Note: the PDK is modified. The flow below ran on IHP SG13G2 with a modified .lib file, in which the cells' delays, pin capacitances and power were randomly rescaled. The results are therefore not those of the original IHP SG13G2. The other PDK files (.lef, .gds, wire RC) are unchanged.

File: src/rtl/pg_rr_sched.sv
// pg_rr_sched: round-robin scheduler sharing one registered WIDTH-bit lane
// among NREQ valid/ready requesters. One granted beat per cycle is forwarded
// through an output register, tagged with the index of its requester.
//
// Optional feature: define PG_RR_SCHED_CNT_EN to add per-requester
// saturating 8-bit grant counters (cnt_clr input, grant_cnt output).
//
// Ports:
//   clk        clock, rising edge
//   rst_n      asynchronous active-low reset
//   req_valid  [NREQ]        requester i presents a beat
//   req_data   [NREQ*WIDTH]  requester i data at [i*WIDTH +: WIDTH]
//   req_ready  [NREQ]        one-hot/zero, beat i is taken this cycle (comb)
//   out_valid                output register holds a beat
//   out_ready                downstream accepts the beat
//   out_data   [WIDTH]       granted beat
//   out_src    [SRCW]        index of the requester that supplied out_data
//   cnt_clr                  (PG_RR_SCHED_CNT_EN) synchronous counter clear
//   grant_cnt  [NREQ*8]      (PG_RR_SCHED_CNT_EN) count i at [i*8 +: 8]
module pg_rr_sched #(
   parameter int unsigned WIDTH = 4,
   parameter int unsigned NREQ  = 2,
   parameter int unsigned SRCW  = $clog2(NREQ)
) (
   input  logic                    clk,
   input  logic                    rst_n,
   input  logic [NREQ-1:0]         req_valid,
   input  logic [NREQ*WIDTH-1:0]   req_data,
   output logic [NREQ-1:0]         req_ready,
   output logic                    out_valid,
   input  logic                    out_ready,
   output logic [WIDTH-1:0]        out_data,
   output logic [SRCW-1:0]         out_src
`ifdef PG_RR_SCHED_CNT_EN
   ,
   input  logic                    cnt_clr,
   output logic [NREQ*8-1:0]       grant_cnt
`endif
);

   localparam int unsigned   CNTW    = 8;
   localparam logic [SRCW-1:0] PTR_RST = SRCW'(NREQ - 1);

   logic                 out_valid_q, out_valid_d;
   logic [WIDTH-1:0]     out_data_q,  out_data_d;
   logic [SRCW-1:0]      out_src_q,   out_src_d;
   logic [SRCW-1:0]      ptr_q,       ptr_d;

   logic                 load_c;
   logic                 take_c;
   logic                 gnt_found;
   logic [SRCW-1:0]      gnt_idx;
   logic [WIDTH-1:0]     gnt_data;
   int unsigned          gnt_best;
   int unsigned          gnt_dist;

   // Output register may be reloaded when empty or being drained this cycle.
   assign load_c = !out_valid_q || out_ready;

   // Round-robin search: distance 0 is ptr+1, distance NREQ-1 is ptr itself;
   // the valid requester with the smallest distance wins.
   always_comb begin
      gnt_found = 1'b0;
      gnt_idx   = '0;
      gnt_data  = '0;
      gnt_best  = NREQ;
      gnt_dist  = 0;
      for (int unsigned i = 0; i < NREQ; i++) begin
         gnt_dist = (i + 2 * NREQ - 1 - 32'(ptr_q)) % NREQ;
         if (req_valid[i] && (gnt_dist < gnt_best)) begin
            gnt_best  = gnt_dist;
            gnt_found = 1'b1;
            gnt_idx   = SRCW'(i);
            gnt_data  = req_data[i*WIDTH +: WIDTH];
         end
      end
   end

   assign take_c = load_c && gnt_found;

   // Handshake back to the winning requester only.
   always_comb begin
      req_ready = '0;
      if (take_c) begin
         req_ready[gnt_idx] = 1'b1;
      end
   end

   // Next-state for the output register and grant pointer.
   always_comb begin
      out_valid_d = out_valid_q;
      out_data_d  = out_data_q;
      out_src_d   = out_src_q;
      ptr_d       = ptr_q;
      if (load_c) begin
         out_valid_d = gnt_found;
         if (gnt_found) begin
            out_data_d = gnt_data;
            out_src_d  = gnt_idx;
            ptr_d      = gnt_idx;
         end
      end
   end

   // State registers; reset restarts priority at requester 0.
   always_ff @(posedge clk or negedge rst_n) begin
      if (!rst_n) begin
         out_valid_q <= 1'b0;
         out_data_q  <= '0;
         out_src_q   <= '0;
         ptr_q       <= PTR_RST;
      end else begin
         out_valid_q <= out_valid_d;
         out_data_q  <= out_data_d;
         out_src_q   <= out_src_d;
         ptr_q       <= ptr_d;
      end
   end

   assign out_valid = out_valid_q;
   assign out_data  = out_data_q;
   assign out_src   = out_src_q;

`ifdef PG_RR_SCHED_CNT_EN
   logic [NREQ-1:0][CNTW-1:0] cnt_q, cnt_d;

   // Saturating per-requester grant counters; clear wins over increment.
   always_comb begin
      cnt_d = cnt_q;
      if (cnt_clr) begin
         cnt_d = '0;
      end else if (take_c && (cnt_q[gnt_idx] != {CNTW{1'b1}})) begin
         cnt_d[gnt_idx] = cnt_q[gnt_idx] + CNTW'(1);
      end
   end

   always_ff @(posedge clk or negedge rst_n) begin
      if (!rst_n) begin
         cnt_q <= '0;
      end else begin
         cnt_q <= cnt_d;
      end
   end

   assign grant_cnt = cnt_q;
`endif

endmodule

File: config.mk
export PLATFORM = ihp-sg13g2
export DESIGN_NAME = pg_rr_sched
export DESIGN_NICKNAME = d
export VERILOG_FILES = /design/src/rtl/pg_rr_sched.sv
export SDC_FILE = /design/constraint.sdc
export NUM_CORES = 1
export LEC_CHECK = 0
export BUFFER_PORTS_ARGS = -buffer_cell sg13g2_buf_2
export CAP_MARGIN = 20
export CELL_PAD_IN_SITES_DETAIL_PLACEMENT = 1
export CELL_PAD_IN_SITES_GLOBAL_PLACEMENT = 2
export CORE_AREA = 20 20 83 86
export CTS_CLUSTER_DIAMETER = 30
export DETAILED_ROUTE_END_ITERATION = 12
export DIE_AREA = 0 0 103 106
export GPL_TIMING_DRIVEN = 0
export LIB_FILES = /design/modified/sg13g2_stdcell_typ_1p20V_25C.lib
export PLACE_DENSITY = 0.5
export SLEW_MARGIN = 0
export SYNTH_ARGS = -nofsm -noshare
export SYNTH_HDL_FRONTEND = slang
export SYNTH_SLANG_ARGS = --single-unit
export TNS_END_PERCENT = 5
File: constraint.sdc
create_clock -name clk -period 1.34 [get_ports clk]
set_clock_uncertainty 0.15 [all_clocks]
set_input_delay 0.402 -clock clk [delete_from_list [all_inputs] [get_ports clk]]
set_output_delay 0.402 -clock clk [all_outputs]
set_load 0.01 [all_outputs]
File: ihp-sg13g2_excerpts/config.mk
# Some lines of ihp-sg13g2/config.mk
# The design's config.mk overrides what is set with ?=.
export DONT_USE_CELLS += \
sg13g2_lgcp_1 \
sg13g2_sighold \
sg13g2_slgcp_1 \
sg13g2_dfrbp_2
export MIN_ROUTING_LAYER    ?= Metal2
export MAX_ROUTING_LAYER    ?= Metal5
File: ihp-sg13g2_excerpts/tech.lef
# Some lines of ihp-sg13g2/lef/sg13g2_tech.lef
LAYER Metal2
  TYPE ROUTING ;
  DIRECTION VERTICAL ;
  PITCH 0.48 ;
  WIDTH 0.20 ;
END Metal2
LAYER Metal3
  TYPE ROUTING ;
  DIRECTION HORIZONTAL ;
  PITCH 0.42 ;
  WIDTH 0.20 ;
END Metal3
LAYER Metal4
  TYPE ROUTING ;
  DIRECTION VERTICAL ;
  PITCH 0.48 ;
  WIDTH 0.20 ;
END Metal4
LAYER Metal5
  TYPE ROUTING ;
  DIRECTION HORIZONTAL ;
  PITCH 0.42 ;
  WIDTH 0.20 ;
END Metal5
# Some lines of ihp-sg13g2/lef/sg13g2_stdcell.lef
SITE CoreSite
  CLASS CORE ;
  SIZE 0.48 BY 3.78 ;
END CoreSite
File: ihp-sg13g2_excerpts/setRC.tcl
# Some lines of ihp-sg13g2/setRC.tcl
# Resistance in kohm and capacitance in pF, per um of wire. Final timing uses extracted values instead.
set_layer_rc -layer Metal2 -resistance 2.53519E-03 -capacitance 1.69121E-04
set_layer_rc -layer Metal3 -resistance 1.54329E-03 -capacitance 1.82832E-04
set_layer_rc -layer Metal4 -resistance 6.31424E-04 -capacitance 1.66454E-04
set_layer_rc -layer Metal5 -resistance 6.84051E-04 -capacitance 8.57431E-05
set_wire_rc -signal -resistance 2.07259E-03 -capacitance 1.73072E-04
set_wire_rc -clock -resistance 2.48603E-03 -capacitance 1.44812E-04
File: ihp-sg13g2_excerpts/modified/cells.lib
/* modified .lib: these are not the original PDK's values */
/* Excerpt of the modified library that the flow read. It holds, for a selection of cell families,
   the type with the most total area after synthesis of the first run. Some cells of the worst setup
   path after layout of the first run are included. Delay tables are given for some arcs of that
   path, cut to the rows and columns near its slews and loads. Further tables are examples, with
   their first few index points only. Other cells, attributes and tables are omitted. */
/* /design/modified/sg13g2_stdcell_typ_1p20V_25C.lib (modified) */
library (sg13g2_stdcell_typ_1p20V_25C) {
  delay_model : table_lookup;
  capacitive_load_unit (1,pf);
  leakage_power_unit : "1pW";
  time_unit : "1ns";
  voltage_unit : "1V";
  input_threshold_pct_fall : 50;
  input_threshold_pct_rise : 50;
  nom_voltage : 1.2;
  output_threshold_pct_fall : 50;
  output_threshold_pct_rise : 50;
  slew_lower_threshold_pct_fall : 20;
  slew_lower_threshold_pct_rise : 20;
  slew_upper_threshold_pct_fall : 80;
  slew_upper_threshold_pct_rise : 80;
  power_lut_template (POWER_7x7ds1) {
    variable_1 : input_transition_time;
    variable_2 : total_output_net_capacitance;
  }
  lu_table_template (TIMING_DELAY_7x7ds1) {
    variable_1 : input_net_transition;
    variable_2 : total_output_net_capacitance;
  }
  power_lut_template (passive_POWER_7x1ds1) {
    variable_1 : input_transition_time;
  }
  cell (sg13g2_a21o_1) {
    area : 12.7008;
    cell_leakage_power : 144.049;
    pin (X) {
      direction : "output";
      function : "((A1*A2)+B1)";
      timing () {
        related_pin : "A1";
        timing_sense : positive_unate;
        timing_type : combinational;
        cell_rise (TIMING_DELAY_7x7ds1) {
          index_1 ("0.0186, 0.0966, 0.174");
          index_2 ("0.001, 0.0234");
          values ( \
            "0.0969224, 0.181752", \
            "0.139972, 0.224951", \
            "0.17048, 0.256807" \
          );
        }
      }
    }
    pin (A1) {
      direction : "input";
      capacitance : 0.00260888;
    }
    pin (A2) {
      direction : "input";
      capacitance : 0.00269505;
    }
    pin (B1) {
      direction : "input";
      capacitance : 0.00252636;
    }
  }
  cell (sg13g2_and3_1) {
    area : 12.7008;
    cell_leakage_power : 155.462;
    pin (X) {
      direction : "output";
      function : "(A*B*C)";
      timing () {
        related_pin : "B";
        timing_sense : positive_unate;
        timing_type : combinational;
        cell_rise (TIMING_DELAY_7x7ds1) {
          index_1 ("0.0186, 0.0966");
          index_2 ("0.001, 0.0234, 0.039");
          values ( \
            "0.118926, 0.209486, 0.262412", \
            "0.155737, 0.247163, 0.300133" \
          );
        }
      }
    }
    pin (A) {
      direction : "input";
      capacitance : 0.00235822;
    }
    pin (B) {
      direction : "input";
      capacitance : 0.0023384;
    }
    pin (C) {
      direction : "input";
      capacitance : 0.00234591;
    }
  }
  cell (sg13g2_buf_16) {
    area : 45.36;
    pin (X) {
      direction : "output";
      function : "A";
      timing () {
        related_pin : "A";
        timing_sense : positive_unate;
        timing_type : combinational;
        cell_rise (TIMING_DELAY_7x7ds1) {
          index_1 ("0.0186, 0.0966, 0.174");
          index_2 ("0.001, 0.3744");
          values ( \
            "0.0419772, 0.0974565", \
            "0.0702075, 0.126582", \
            "0.0885195, 0.146406" \
          );
        }
      }
    }
    pin (A) {
      direction : "input";
      capacitance : 0.0173909;
    }
  }
  cell (sg13g2_buf_2) {
    area : 9.072;
    pin (X) {
      direction : "output";
      function : "A";
      timing () {
        related_pin : "A";
        timing_sense : positive_unate;
        timing_type : combinational;
        cell_rise (TIMING_DELAY_7x7ds1) {
          index_1 ("0.0186, 0.0966");
          index_2 ("0.001, 0.0468");
          values ( \
            "0.0420512, 0.0946515", \
            "0.0701313, 0.123542" \
          );
        }
      }
    }
    pin (A) {
      direction : "input";
      capacitance : 0.00267165;
    }
  }
  cell (sg13g2_buf_4) {
    area : 14.5152;
    cell_leakage_power : 576.875;
    pin (X) {
      direction : "output";
      function : "A";
    }
    pin (A) {
      direction : "input";
      capacitance : 0.00377619;
    }
  }
  cell (sg13g2_dfrbpq_1) {
    area : 48.9888;
    cell_leakage_power : 684.091;
    pin (Q) {
      direction : "output";
      function : "IQ";
      timing () {
        related_pin : "CLK";
        timing_sense : non_unate;
        timing_type : rising_edge;
        cell_rise (TIMING_DELAY_7x7ds1) {
          index_1 ("0.0186, 0.0966");
          index_2 ("0.001, 0.0234, 0.039");
          values ( \
            "0.132865, 0.188323, 0.225141", \
            "0.164801, 0.220747, 0.257664" \
          );
        }
      }
    }
    pin (CLK) {
      direction : "input";
      capacitance : 0.00254811;
      internal_power () {
        rise_power (passive_POWER_7x1ds1) {
          index_1 ("0.0186, 0.0966");
          values ( \
            "0.00883744, 0.0085284" \
          );
        }
      }
    }
    pin (D) {
      direction : "input";
      capacitance : 0.00130605;
    }
    pin (RESET_B) {
      direction : "input";
      capacitance : 0.00467973;
    }
    ff (IQ,IQN) {
      clear : "RESET_B'";
      clocked_on : "CLK";
      next_state : "D";
    }
  }
  cell (sg13g2_inv_1) {
    area : 5.4432;
    cell_leakage_power : 107.105;
    pin (Y) {
      direction : "output";
      function : "!(A)";
      timing () {
        related_pin : "A";
        timing_sense : negative_unate;
        timing_type : combinational;
        cell_rise (TIMING_DELAY_7x7ds1) {
          index_1 ("0.0186, 0.0966");
          index_2 ("0.001, 0.0234");
          values ( \
            "0.0240607, 0.0993294", \
            "0.0466051, 0.149033" \
          );
        }
      }
    }
    pin (A) {
      direction : "input";
      capacitance : 0.00263805;
    }
  }
  cell (sg13g2_nand2b_2) {
    area : 14.5152;
    pin (Y) {
      direction : "output";
      function : "!(!A_N*B)";
      timing () {
        related_pin : "A_N";
        timing_sense : positive_unate;
        timing_type : combinational;
        cell_rise (TIMING_DELAY_7x7ds1) {
          index_1 ("0.0186, 0.0966");
          index_2 ("0.001, 0.0468");
          values ( \
            "0.0746904, 0.149853", \
            "0.118045, 0.193899" \
          );
        }
      }
    }
    pin (A_N) {
      direction : "input";
      capacitance : 0.00219968;
    }
    pin (B) {
      direction : "input";
      capacitance : 0.00561566;
    }
  }
  cell (sg13g2_nand4_1) {
    area : 10.8864;
    cell_leakage_power : 126.369;
    pin (Y) {
      direction : "output";
      function : "!(A*B*C*D)";
      internal_power () {
        related_pin : "D";
        rise_power (POWER_7x7ds1) {
          index_1 ("0.0186, 0.0966");
          index_2 ("0.001, 0.0234, 0.039");
          values ( \
            "0.00176688, 0.0017385, 0.00173647", \
            "0.00161381, 0.00167552, 0.00163691" \
          );
        }
      }
    }
    pin (A) {
      direction : "input";
      capacitance : 0.00287103;
    }
    pin (B) {
      direction : "input";
      capacitance : 0.00301034;
    }
    pin (C) {
      direction : "input";
      capacitance : 0.00302907;
    }
    pin (D) {
      direction : "input";
      capacitance : 0.00299934;
    }
  }
  cell (sg13g2_nor2b_1) {
    area : 9.072;
    cell_leakage_power : 169.335;
    pin (Y) {
      direction : "output";
      function : "!(A+!B_N)";
      timing () {
        related_pin : "A";
        timing_sense : negative_unate;
        timing_type : combinational;
        cell_rise (TIMING_DELAY_7x7ds1) {
          index_1 ("0.0186, 0.0966, 0.174");
          index_2 ("0.001, 0.0234");
          values ( \
            "0.0268447, 0.127747", \
            "0.0442731, 0.154554", \
            "0.0536684, 0.17997" \
          );
        }
      }
    }
    pin (A) {
      direction : "input";
      capacitance : 0.00245572;
    }
    pin (B_N) {
      direction : "input";
      capacitance : 0.00190338;
    }
  }
  cell (sg13g2_o21ai_1) {
    area : 9.072;
    cell_leakage_power : 155.767;
    pin (Y) {
      direction : "output";
      function : "!((A1+A2)*B1)";
      timing () {
        related_pin : "A1";
        timing_sense : negative_unate;
        timing_type : combinational;
        cell_rise (TIMING_DELAY_7x7ds1) {
          index_1 ("0.0186, 0.0966, 0.174");
          index_2 ("0.001, 0.0234");
          values ( \
            "0.0741941, 0.248226", \
            "0.105837, 0.284196", \
            "0.126411, 0.314979" \
          );
        }
      }
      internal_power () {
        related_pin : "B1";
        rise_power (POWER_7x7ds1) {
          index_1 ("0.0186, 0.0966, 0.174");
          index_2 ("0.001, 0.0234");
          values ( \
            "0.00126008, 0.0016422", \
            "0.00114597, 0.00146658", \
            "0.00125629, 0.00135895" \
          );
        }
      }
    }
    pin (A1) {
      direction : "input";
      capacitance : 0.00414701;
    }
    pin (A2) {
      direction : "input";
      capacitance : 0.00410894;
    }
    pin (B1) {
      direction : "input";
      capacitance : 0.00394784;
    }
  }
  cell (sg13g2_or2_1) {
    area : 9.072;
    cell_leakage_power : 182.683;
    pin (X) {
      direction : "output";
      function : "(A+B)";
      timing () {
        related_pin : "A";
        timing_sense : positive_unate;
        timing_type : combinational;
        cell_rise (TIMING_DELAY_7x7ds1) {
          index_1 ("0.0186, 0.0966, 0.174");
          index_2 ("0.001, 0.0234, 0.039");
          values ( \
            "0.05073, 0.110107, 0.149197", \
            "0.0841774, 0.144025, 0.183163", \
            "0.105747, 0.166378, 0.205478" \
          );
        }
      }
    }
    pin (A) {
      direction : "input";
      capacitance : 0.00204906;
    }
    pin (B) {
      direction : "input";
      capacitance : 0.00190661;
    }
  }
}
(results with the modified .lib)
# Yosys cells after proc, flatten, opt, wreduce, memory -nomap -nowiden
# Index checks and enable logic that the tools add are counted.
# totals
reg_bits	7
inputBits	13
out_inout_bits	8
elab_cells	26
# op_classes
add_sub_neg	2
magnitude_cmp	4
muxes	9
reduce_logical	7
# ops
op	count
$lt A1 B32 Y1	1
$mux W4	2
$logic_and A1 B1 Y1	4
$lt A1 B2 Y1 const B	2
$mux W1	4
$mux W2	2
$reduce_and A2 Y1	1
$sub A1 B1 Y1 const A	2
$demux W1 S1	1
$ge A1 B1 Y1 const B	1
$logic_not A1 Y1	1
$logic_or A1 B1 Y1	1

# Logic depth before layout (Yosys ltp)
# Gate-level depths: netlist of the first run.
# depth
ltp_word	12
mapped_depth	4
mapped_depth_nobuf	3

# Least setup slack after synthesis of the first run
# Ideal clock, no wire load.
# synth_timing
path_type	input to output
from	input port out_ready
to	output port req_ready[1]
arrival_time_ns	0.738
required_ns	0.788
slack_ns	0.050
cell_stages	3
path_buffers	1
path_cell_list	nand2b_1 buf_4 and3_2
# synth_via
elab_chain_len	3
# synth_lines
element	line_no	rtl
start: declaration	31	input logic out_ready,
$logic_or A1 B1 Y1	58	assign load_c = !out_valid_q || out_ready;
$logic_and A1 B1 Y1	79	assign take_c = load_c && gnt_found;
$mux W2	84	if (take_c) begin
end: declaration	29	output logic [NREQ-1:0] req_ready,
# No other way between the ends.

# Final worst setup path of the first run
# layout_timing
from	input port out_ready
to	output port req_ready[0]
# The elaborated chain is that of the path after synthesis.

# Use of the excerpt's cells after synthesis of the first run
# synth_cell_usage
cell_type	count	area_um2
dfrbpq_1	7	342.9
nand4_1	6	65.3
o21ai_1	3	27.2
a21o_1	2	25.4
buf_4	1	14.5
nand2b_2	1	14.5
and3_1	1	12.7
inv_1	2	10.9
nor2b_1	1	9.1
or2_1	1	9.1
other types (8)	11	105.2
all cells	36	636.9

# Cell delays on the worst setup path of the routed design of the first run
# Loads are pin plus wire capacitance. Wire resistance can move a delay away from a plain table lookup.
# layout_path_start
path_type	input to output
port_arrival_ns	0.4020
# layout_arcs
cell_type	pins	edges	input_wire_delay_ns	in_slew_ns	load_cap_pF	cell_delay_ns	t_out_ns
buf_16	A to X	rise to rise	0.0002	0.0005	0.0069	0.0363	0.4385
nand2b_2	A_N to Y	rise to rise	0.0000	0.0112	0.0168	0.0964	0.5349
buf_2	A to X	rise to rise	0.0002	0.0545	0.0057	0.0603	0.5955
and3_1	B to X	rise to rise	0.0001	0.0188	0.0087	0.1501	0.7457
buf_2	A to X	rise to rise	0.0001	0.0630	0.0142	0.0732	0.8190
# layout_path_end
arrival_time_ns	0.8192
required_ns	0.7880
slack_ns	-0.0312

(results with the modified .lib)
==> results of run 1 <==
-- routing by layer --
metal | track usage, % | routed length, um
Metal2 | 5.93 | 927
Metal3 | 4.61 | 937
Metal4 | 0 | 0
Metal5 | 0 | 0
-- layout make-up --
cell class                      instances  area, sq um
Inverter                                2         10.9
Multi-Input combinational cell         26          274
Sequential cell                         7          343
Buffer                                  1         23.6
Timing Repair Buffer                   26          263
Clock buffer                            4         36.3
Fill cell                             292         2820
-- registers in the layout, indices dropped and copies added (netlist names) --
register and flops:
out_valid 1, out_data 4, ptr_q 1, out_src 1
-- worst reg2reg max path: stages, from the launching register on --
cell and delay (ps):
sg13g2_dfrbpq_1 170, sg13g2_nand2b_2 80, sg13g2_buf_2 70, sg13g2_and3_1 100
sg13g2_buf_1 50, sg13g2_buf_1 50, sg13g2_a221oi_1 160
-- report_power, final --
group | switching [uW] | internal, uW
logic | 44.9 | 48.4
clock network | 49.2 | 59.1
registers | 9.75 | 251
total | 104 | 358
-- cell families after synthesis --
family	synth area share, %
buffers and inverters	3.99
AOI/OAI and AO/OA	12.0
DFF	53.8
and+or+nand+nor	30.2
-- stage by stage --
step	TNS, ps	utilization (%)	total power [uW]	setup WS, ps
6_report	-53.0	25.2	462	-31.2
2_1_floorplan	0	-	295	49.6
3_3_place_gp	-150	21.7	346	-112
4_1_cts	-141	25.4	472	-79.8
5_1_grt	-96.6	25.2	491	-58.5
3_5_place_dp	-262	21.9	347	-228
-- synth_stat cells --
cell	count	area, sq um
sg13g2_a21o_1	2	25.4
sg13g2_nor2_1	1	7.26
sg13g2_nand2b_2	1	14.5
sg13g2_nand2b_1	1	9.07
sg13g2_buf_4	1	14.5
sg13g2_o21ai_1	3	27.2
sg13g2_and3_2	1	12.7
sg13g2_and3_1	1	12.7
sg13g2_nand2_2	1	10.9
sg13g2_a221oi_1	1	14.5
sg13g2_inv_1	2	10.9
sg13g2_or2_1	1	9.07
sg13g2_nor2b_1	1	9.07
sg13g2_nand2_1	2	14.5
sg13g2_nand3_1	3	27.2
sg13g2_nand4_1	6	65.3
sg13g2_dfrbpq_1	7	343
sg13g2_a21oi_1	1	9.07
-- path summary, 6_finish.rpt --
| kind | start | end | slack [ps] | depth (start not counted) |
|---|---|---|---|---|
| min in group asynchronous | rst_n | out_src | 320 | 1 |
| worst max-delay path | out_ready | req_ready[0] | -30 | 5 |
| worst max register to register | out_valid | out_data[1] | 390 | 6 |
| worst min register to register | out_data[1] | out_data[1] | 130 | 2 |
| worst min-delay path | out_data[1] | out_data[1] | 130 | 2 |
| max in group asynchronous | rst_n | out_data[2] | 690 | 1 |
-- repair_timing --
action                                  CTS  global route
endpoints found under the setup margin    2             2
gates resized for setup                   5             3
setup buffers                             6             1
pin swaps                                 1             0
==> summary by stage, run 1 <==
Placed design
The cell area after placement is 826 sq um. Including well taps, the total number of placed cells is 57. The half-perimeter wire length after placement is 1.50 mm. Routability-driven placement finished with a final weighted congestion of around 0.54. Port buffering added 20 buffers.

Clocking
The hold buffer count at cts is 0. The maximum level of the CTS H-tree is 1. CTS saw 7 sinks. The largest buffer count on any clock path is 2. The clock latency at the later pin of the worst-skew pair is ~110 ps. After clock tree synthesis, the clock-pin slew on the worst setup and hold paths is 40 ps. TritonCTS created 3 clock buffers. The CTS tree is built. Clock tree synthesis selected as its root buffer the cell sg13g2_buf_2.

Drt
The detail-routed net length per standard cell is around 28 um. Using the TritonRoute via totals, the vias-per-cell ratio works out to about 5.4. For this run, design rule violations remaining after detail routing come to 0. The total iterations of the first detailed-routing run is 3. The first routing iteration left 20 violations. The residual antenna-violating net count after detailed routing is 0. Across all layers, the routed design uses 355 vias. The total length of routed wires is between 1.5 and 2 mm.

STA
Setup repair after global routing could not meet its margin everywhere. The upper clock frequency limit is 729 MHz. The actual transition at the worst max-transition pin is roughly 150 ps. Once routing completed, OpenROAD measured the worst setup slack at -31.2 ps. The number of max-fanout violations in the final report was 0. Setup violations remaining at the end of the flow were counted as 2. The hold violation count in the final report is 0. The final max-slew violation count is 0. The final critical-path share of the clock period is 102%. The worst pin sits at a relative slew slack of between 90% and 100%. After layout, the minimum clock period comes to 1370 ps. The final worst hold slack is approximately 130 ps.

Final layout
The count of placed standard cells in the final layout, fillers left out is 66. The library cells used most frequently in the layout, excluding fill and tap cells, are 24 x sg13g2_buf_2, 7 x sg13g2_dfrbpq_1, 6 x sg13g2_nand4_1. The number of nets at the end of the flow is 80. The area added between synthesis and finish is 49.3%. The fraction of final layout cells with drive strength greater than 1 is a little under half. After routing the design area is around 950 sq um. The number of antenna diodes in the final layout is 0. The most common library cell in the layout ignoring fill and taps is sg13g2_buf_2.

Worst setup path
In this design, the stage delay of the slowest critical-path cell is around 150 ps. The worst path buffer plus inverter count is 3. The type of origin of the critical path is a primary input.

STA puts the critical path data arrival time at 820 ps. The library cell appearing most often on the critical path is sg13g2_buf_2. On the critical path the largest part of the delay comes from simple AND/OR/NAND/NOR gates.

Traced cell by cell, the critical path runs through buf_16, nand2b_2, buf_2, and3_1, buf_2. The worst-path maximum fanout is 2. STA puts the critical path data required time at 790 ps. The nature of the critical path endpoint is an output pin. The startpoint-to-endpoint class of the critical path is primary input to output pin. The critical path's slowest cell is sg13g2_and3_1.

Synthesis
The number of warnings issued by yosys is 1. Counting every net in the synthesized netlist gives 49. Of the synthesized area, sequential elements account for 53.8%. Synthesis instantiated 18 different standard cells from the library. The post-synth design cell area is roughly 640 sq um. The mean instance size in the synthesized netlist is 17.7 sq um. The synthesis-stage register bit count is 7. Counting every instance in the synthesized netlist gives 36.

Power and ir drop
The total power per unit cell area is 486 nW/um^2. The analysis attributes to cell leakage a power of between 0.2 and 0.25 uW. The worst-case IR drop observed on VDD is about 1.9 mV.

Die
21 I/O pins were placed. The full die area is 10900 sq um. The placeable core region is 3770 sq um. The chip width is approximately 100 um. Once the floorplan was initialized, standard cells occupied between 10% and 20% of the core. During tapcell insertion the tool placed 0 well taps. The die outline height is approximately 110 um. The floorplan has 16 rows.

Global routing
The initial antenna violation count was 0. The number of global-route vias before repair came to between 400 and 500. For this run the aggregate overflow at the end of global routing stands at 0.

Across every metal layer, demand over resource in global routing totals under 10%. Entering global routing, the biggest net connects 8 pins. The first global-routing pass estimated 2.87 mm of wire.

Outcome
The final reports fail on setup timing. The run finished, with violations left.

Flow run
Across the run, the number of max-cap violations was 0.

Hold path
The min-delay analysis places its worst path in the category flop to flop.
Power figures use the tool's default switching activity.
==> run 2, diff against run 1 <==
--- a/config.mk
+++ b/config.mk
@@ -16,6 +16,7 @@
 export GPL_TIMING_DRIVEN = 0
 export LIB_FILES = /design/modified/sg13g2_stdcell_typ_1p20V_25C.lib
 export PLACE_DENSITY = 0.5
+export SKIP_CTS_REPAIR_TIMING = 1
 export SLEW_MARGIN = 0
 export SYNTH_ARGS = -nofsm -noshare
 export SYNTH_HDL_FRONTEND = slang
(results with the modified .lib)
==> run 2 against run 1 <==
The run still ends with setup timing unresolved. Highest routed layer unchanged. Largest power group unchanged. Combinational power is 7% higher. Routed wire length is 0.70% lower. Total power is 2.1% higher. Largest cell class unchanged.
==> summary by stage, run 2 (synthesis results as in run 1) <==
Outcome
The flow ran to the end, but the final reports show violations. The checks that failed: setup timing.

Flow run
The tool flagged a number of max-cap violations equal to 0.

STA
The final max-slew violation count was 0. The post-layout minimum cycle time is 1420 ps. The number of max-fanout violations in the final report is 0. Setup repair after global routing could not meet its margin everywhere. The smallest setup slack after layout is -78.0 ps. The hold violation count in the final report is 0. Setup violations remaining at the end of the flow were counted as 2. The worst pin sits at a relative slew slack of 93.8%.

The final critical-path share of the clock period is 106%. The upper clock frequency limit is ~710 MHz. The final worst hold slack is 132 ps.

At the pin with the least slew margin, the transition time is around 160 ps.

Power and ir drop
The share of total power dissipated in combinational logic is a little over a fifth. Net switching is between 20 and 25% of the power. The total power per unit cell area is roughly 480 nW/um^2.

The clock network power share is 23.7%. Registers are responsible for between 50% and 60% of the overall power. The static power due to leakage is roughly 0.24 uW. The internal power of the cells totals about 360 uW. The worst supply voltage drop on vdd is about 2.1 mV. The power spent charging and discharging nets is 108 uW. The design draws 472 uW.

Final layout
At the end of the flow the core is filled with cells to between 20% and 30%. The flip-flop count of the largest register, all copies and words added is 4. The fraction of final layout cells with drive strength greater than 1 is 45.5%. Registers take 343 sq um.

The layout filler cell count is about 290. Relative to the synthesized area, the layout overhead comes to 55.0%. The antenna diode count is 0.

The finished cells cover 987 sq um. The number of nets at the end of the flow is 80. Leaving out fill and tap cells, the most frequent cell in the layout is sg13g2_buf_2.

The area occupied by multi-input gates is 274 sq um. In the layout the commonest cells are 23 x sg13g2_buf_2, 7 x sg13g2_dfrbpq_1, 6 x sg13g2_nand4_1.

Hold path
Counting instances, the worst hold path has a depth of 2. The path class of the tightest hold or removal check is flop to flop.

Placed design
Routability-driven placement finished with a final weighted congestion of 0.537. The half-perimeter wire length after placement is about 1.5 mm. The number of I/O port buffers is 20. The cell area after placement is 826 sq um.

Die
After floorplanning, the core was divided into 16 placement rows. Once the floorplan was initialized, standard cells occupied ~17% of the core. The number of placed I/O pins is 21. Across the placement rows, the number of tap cells is 0.

The full die area is approximately 11000 sq um. The die outline height is approximately 110 um. The die is a little over 100 um wide. The placeable core region is between 3000 and 4000 sq um.

Clocking
The longest clock path from root to sink contains 2 buffers. The post-CTS clock slew at the launch and capture registers of the worst setup and hold paths is about 40 ps. The maximum level of the CTS H-tree is 1. At the later pin of the worst-skew pair, clock insertion delay measures about 120 ps.

The cell sitting at the root of the clock tree is a sg13g2_buf_2. The total CTS buffers is 3. The total number of clock tree sinks is 7. TritonCTS built the clock tree.

Worst setup path
STA puts the critical path data required time at just under 800 ps. The worst-path maximum fanout is 4. The startpoint-to-endpoint class of the critical path is primary input to output pin.

Together, buffers and inverters on the worst path number 4. The library cell appearing most often on the critical path is sg13g2_buf_16. The worst setup path is launched from a primary input. The signal on the critical path passes through buf_16, nand2b_2, buf_8, buf_16, and3_2, buf_2. Counting buffers and inverters, the worst setup path is 6 cells deep. The worst setup path is captured at an output pin. The delay of the slowest cell on the worst path is about 160 ps. The logic depth of the worst register-to-register path is 3. The data arrival time at the worst-slack endpoint is 870 ps.

Broken down by cell family, the worst path's largest delay share belongs to simple AND/OR/NAND/NOR gates. The critical path's slowest cell is sg13g2_and3_2.

Drt
The first detailed-routing pass took 4 iterations. The residual antenna-violating net count after detailed routing is 0. The number of vias after detailed routing is 363. The post-detailed-route via-to-cell ratio is 5.50. The total length of routed wires is approximately 1.9 mm. The detail-routed net length per standard cell is around 28 um. For this block, the initial DRC count from the detailed router was 20. For this run, design rule violations remaining after detail routing come to 0.

Global routing
The number of global-route vias before repair is 396. Global routing used ~2.5% of the available tracks across all layers. The initial antenna violation count is 0. The pin count of the biggest net entering global routing is 9. The first global-routing pass estimated 2.74 mm of wire. The global-route congestion overflow total is 0.
## run 2: worst paths after layout
check	slack [ps]	to	start
min in group asynchronous	320	out_src	rst_n
max	-80	req_ready[1]	out_ready
max in group asynchronous	690	out_data[2]	rst_n
min	130	out_data[1]	out_data[1]
max reg2reg	450	out_data[1]	ptr_q
min reg2reg	130	out_data[1]	out_data[1]
## run 2: worst reg2reg max path, stage delays in order, from the launching register on
cell             delay, ps
sg13g2_dfrbpq_1        170
sg13g2_nand2b_2        150
sg13g2_and3_2          160
sg13g2_a221oi_1        140
## run 2: final cells by class
type / instances / area share (%)
Timing Repair Buffer: 26 / 30.3
Multi-Input combinational cell: 26 / 27.8
Clock buffer: 4 / 3.68
Sequential cell: 7 / 34.7
Inverter: 2 / 1.10
Buffer: 1 / 2.39
## run 2: power groups by stage
stage                     sequential, uW  clock, uW  combinational [uW]
after floorplan                      267          0                28.4
after global placement               262          0                83.7
after detailed placement             262          0                84.4
after CTS                            260        113                84.6
after global routing                 262        123                 112
final                                260        112                 100
## run 2: metal layers
metal / wire [um] / track usage, % / part of all wire [%]
Metal3: 939 / 4.58 / 51
Metal4: 0 / 0 / 0
Metal5: 0 / 0 / 0
Metal2: 911 / 5.52 / 49
## run 2: stage by stage
| stage | setup TNS (ps) | instances | worst slack (ps) |
|---|---|---|---|
| 6_report | -133 | 66 | -78.0 |
| 5_1_grt | -185 | 66 | -97.6 |
| 4_1_cts | -269 | 61 | -232 |
| 3_5_place_dp | -262 | 57 | -228 |
| 3_3_place_gp | -150 | 56 | -112 |
| 2_1_floorplan | 0 | 36 | 49.6 |
==> run 3, diff against run 2 <==
--- a/config.mk
+++ b/config.mk
@@ -7,15 +7,16 @@
 export LEC_CHECK = 0
 export BUFFER_PORTS_ARGS = -buffer_cell sg13g2_buf_2
 export CAP_MARGIN = 20
-export CELL_PAD_IN_SITES_DETAIL_PLACEMENT = 1
-export CELL_PAD_IN_SITES_GLOBAL_PLACEMENT = 2
+export CELL_PAD_IN_SITES_DETAIL_PLACEMENT = 0
+export CELL_PAD_IN_SITES_GLOBAL_PLACEMENT = 1
 export CORE_AREA = 20 20 83 86
 export CTS_CLUSTER_DIAMETER = 30
 export DETAILED_ROUTE_END_ITERATION = 12
 export DIE_AREA = 0 0 103 106
 export GPL_TIMING_DRIVEN = 0
 export LIB_FILES = /design/modified/sg13g2_stdcell_typ_1p20V_25C.lib
-export PLACE_DENSITY = 0.5
+export PLACE_DENSITY = 0.42
+export SETUP_SLACK_MARGIN = 0.3
 export SKIP_CTS_REPAIR_TIMING = 1
 export SLEW_MARGIN = 0
 export SYNTH_ARGS = -nofsm -noshare
(results with the modified .lib)
==> run 3 against run 2 <==
Die area unchanged. Largest cell class unchanged. Largest power group unchanged. The flow still finishes with violations (setup timing). Flip-flop and latch count unchanged. Worst setup slack worse by 31 ps.
==> summary by stage, run 3 (synthesis results as in run 1) <==
Final layout
The area occupied by multi-input gates is 272 sq um. Across the whole layout, storage elements account for between 300 and 400 sq um. The count of placed standard cells in the final layout, fillers left out is 66. Leaving out fill and tap cells, the most frequent cells in the layout are 23 x sg13g2_buf_2, 7 x sg13g2_dfrbpq_1, 6 x sg13g2_nand4_1.

At the end of the flow, the number of nets in the layout was 80. The flip-flop count of the largest register, all copies and words added is 4. The fraction of final layout cells with drive strength greater than 1 is 47.0%. The number of antenna diodes in the final layout is 0. The post-layout instance area is slightly above 900 sq um. Relative to the synthesized area, the layout overhead comes to 46.4%.

The library cell used most frequently in the layout, excluding fill and tap cells, is sg13g2_buf_2. After filler insertion, the fill cell instance count of the layout stands at about 280.

STA
The final critical-path share of the clock period is 108%. Setup repair after global routing could not meet its margin everywhere. The hold violation count in the final report was 0. Based on the critical path, the design can be clocked at up to about 700 MHz. The number of max-fanout violations in the final report is 0.

Setup violations remaining at the end of the flow were counted as 2. Adding up every negative setup slack in the final design gives -150 ps. The final max-slew violation count was 0. For the pin with the worst max-slew slack, the measured transition is 165 ps. Headroom to the max-slew limit came out at 93.4%. After layout, the minimum clock period comes to ~1400 ps. In the post-route analysis, the smallest setup slack over all paths is -109 ps.

Worst setup path
The startpoint-to-endpoint class of the critical path is primary input to output pin. In this design, the stage delay of the slowest critical-path cell is roughly 170 ps. The critical path's slowest cell is sg13g2_and3_2. The required time at the endpoint of the critical path is approximately 800 ps. The launch point of the worst path is out_ready. The worst register-to-register path begins at out_valid. The library cell appearing most often on the critical path is sg13g2_buf_8. Along the worst path, the maximum fanout reaches 6. The data arrival time at the worst-slack endpoint is 900 ps. The worst setup path is captured at an output pin.

The worst reg2reg path endpoint is out_src. Walking the worst path, the cells encountered are buf_8, nand2b_1, buf_4, buf_8, and3_2, buf_2. The logic depth of the worst register-to-register path is 6.

The register-to-register path setup slack is about 440 ps. The type of origin of the critical path is a primary input.

Die
The number of placed I/O pins is 21. The placeable core region is between 3000 and 4000 sq um. The chip width is approximately 100 um. The starting density of the core is 16.9%. The number of rows in the core area is 16. From bottom edge to top edge, the die measures 106 um. The full die area is between 10000 and 15000 sq um. The well tap count is 0.

Drt
The total iterations of the first detailed-routing run is 4. The DRC violation count after routing is 0. The residual antenna-violating net count after detailed routing is 0. Summing over every cut layer, the via total after detailed routing is approximately 360.

After detailed routing, the average wire length per cell comes to between 20 and 30 um. The post-detailed-route via-to-cell ratio is roughly 5.5. The first-iteration detailed-routing DRC count is 13.

The total length of routed wires is between 1.5 and 2 mm.

Global routing
The pin count of the biggest net entering global routing is 9. The initial antenna violation count is 0. After global routing, the most crowded layer is Metal2. The Metal3 track demand over resource is under 10%. The overall global routing resource usage is under 10%. The global-route congestion overflow total is 0.

The Metal2 routing resource usage after global routing is approximately 5.4%. The number of global-route vias before repair is 421. The first-pass GRT wire length is ~2.8 mm. Global routing used 0% of the available Metal4 tracks.

Clocking
The CTS tree is built. In this run the number of H-tree levels came out at 1. Counting the buffers created by CTS gives 3. The clock passes through at most 2 buffers.

The cell sitting at the root of the clock tree is a sg13g2_buf_2. The post-CTS clock slew at the launch and capture registers of the worst setup and hold paths is around 40 ps. The clock latency at the later pin of the worst-skew pair is ~110 ps. The total number of clock tree sinks is 7.

Placed design
The half-perimeter wire length after placement is 1.49 mm. The instance count after placement with tap cells included is between 50 and 60. The global placer's final weighted congestion is between 0.5 and 0.6. The number of I/O port buffers is 20. The cell area after placement is roughly 830 sq um.

Flow run
The tool flagged a number of max-cap violations equal to 0.

Hold path
The path class of the lowest-slack min-delay path is flop to flop. The launch point of the worst hold path is out_data[1]. The cell count of the worst hold path is 2. The end of the worst hold path is out_data[1].

Power and ir drop
The worst supply voltage drop on vdd is 3.74 mV. For this design the static power due to leakage is about 0.25 uW. The total power per unit cell area is 494 nW/um^2.

Outcome
The final reports fail on setup timing. The flow ran to the end, but the final reports show violations.
==> run 3: worst max-delay path, delay by kind of cell <==
family | cells | cell delay [ps]
buf+inv | 4 | 240
simple gates | 2 | 250
==> run 3: routing by layer <==
| layer | share of wire (%) | wire [um] |
|---|---|---|
| Metal5 | 0 | 0 |
| Metal4 | 0.55 | 10 |
| Metal3 | 54 | 978 |
| Metal2 | 46 | 833 |
==> run 3: worst max path at each step <==
stage	cells past startpoint	end	slack, ps
after CTS	6	req_ready[1]	-230
after floorplan	3	req_ready[1]	60
after global routing	6	req_ready[1]	-140
final	6	req_ready[1]	-110
after detailed placement	6	req_ready[1]	-230
after global placement	5	req_ready[1]	-100
==> run 3: where the power goes <==
group          switching (uW)  internal (uW)
logic                    45.0           46.5
clock network            49.2           59.1
registers                10.5            251
==> run 3: area by class of cell <==
type	instances	share of cell area, %
timing repair buffer	26	27.4
sequential	7	36.8
buffer	1	1.56
inverter	2	1.17
clock buffer	4	3.89
multi-input combinational	26	29.2
==> run 3: per-stage QoR <==
step	util (%)	setup WS (ps)	total power (uW)	hold WS (ps)
after floorplan	-	60.0	295	124
after global placement	21.7	-102	346	133
after detailed placement	21.9	-231	347	138
after CTS	22.8	-230	458	152
after global routing	24.7	-139	488	171
final	24.7	-109	461	149
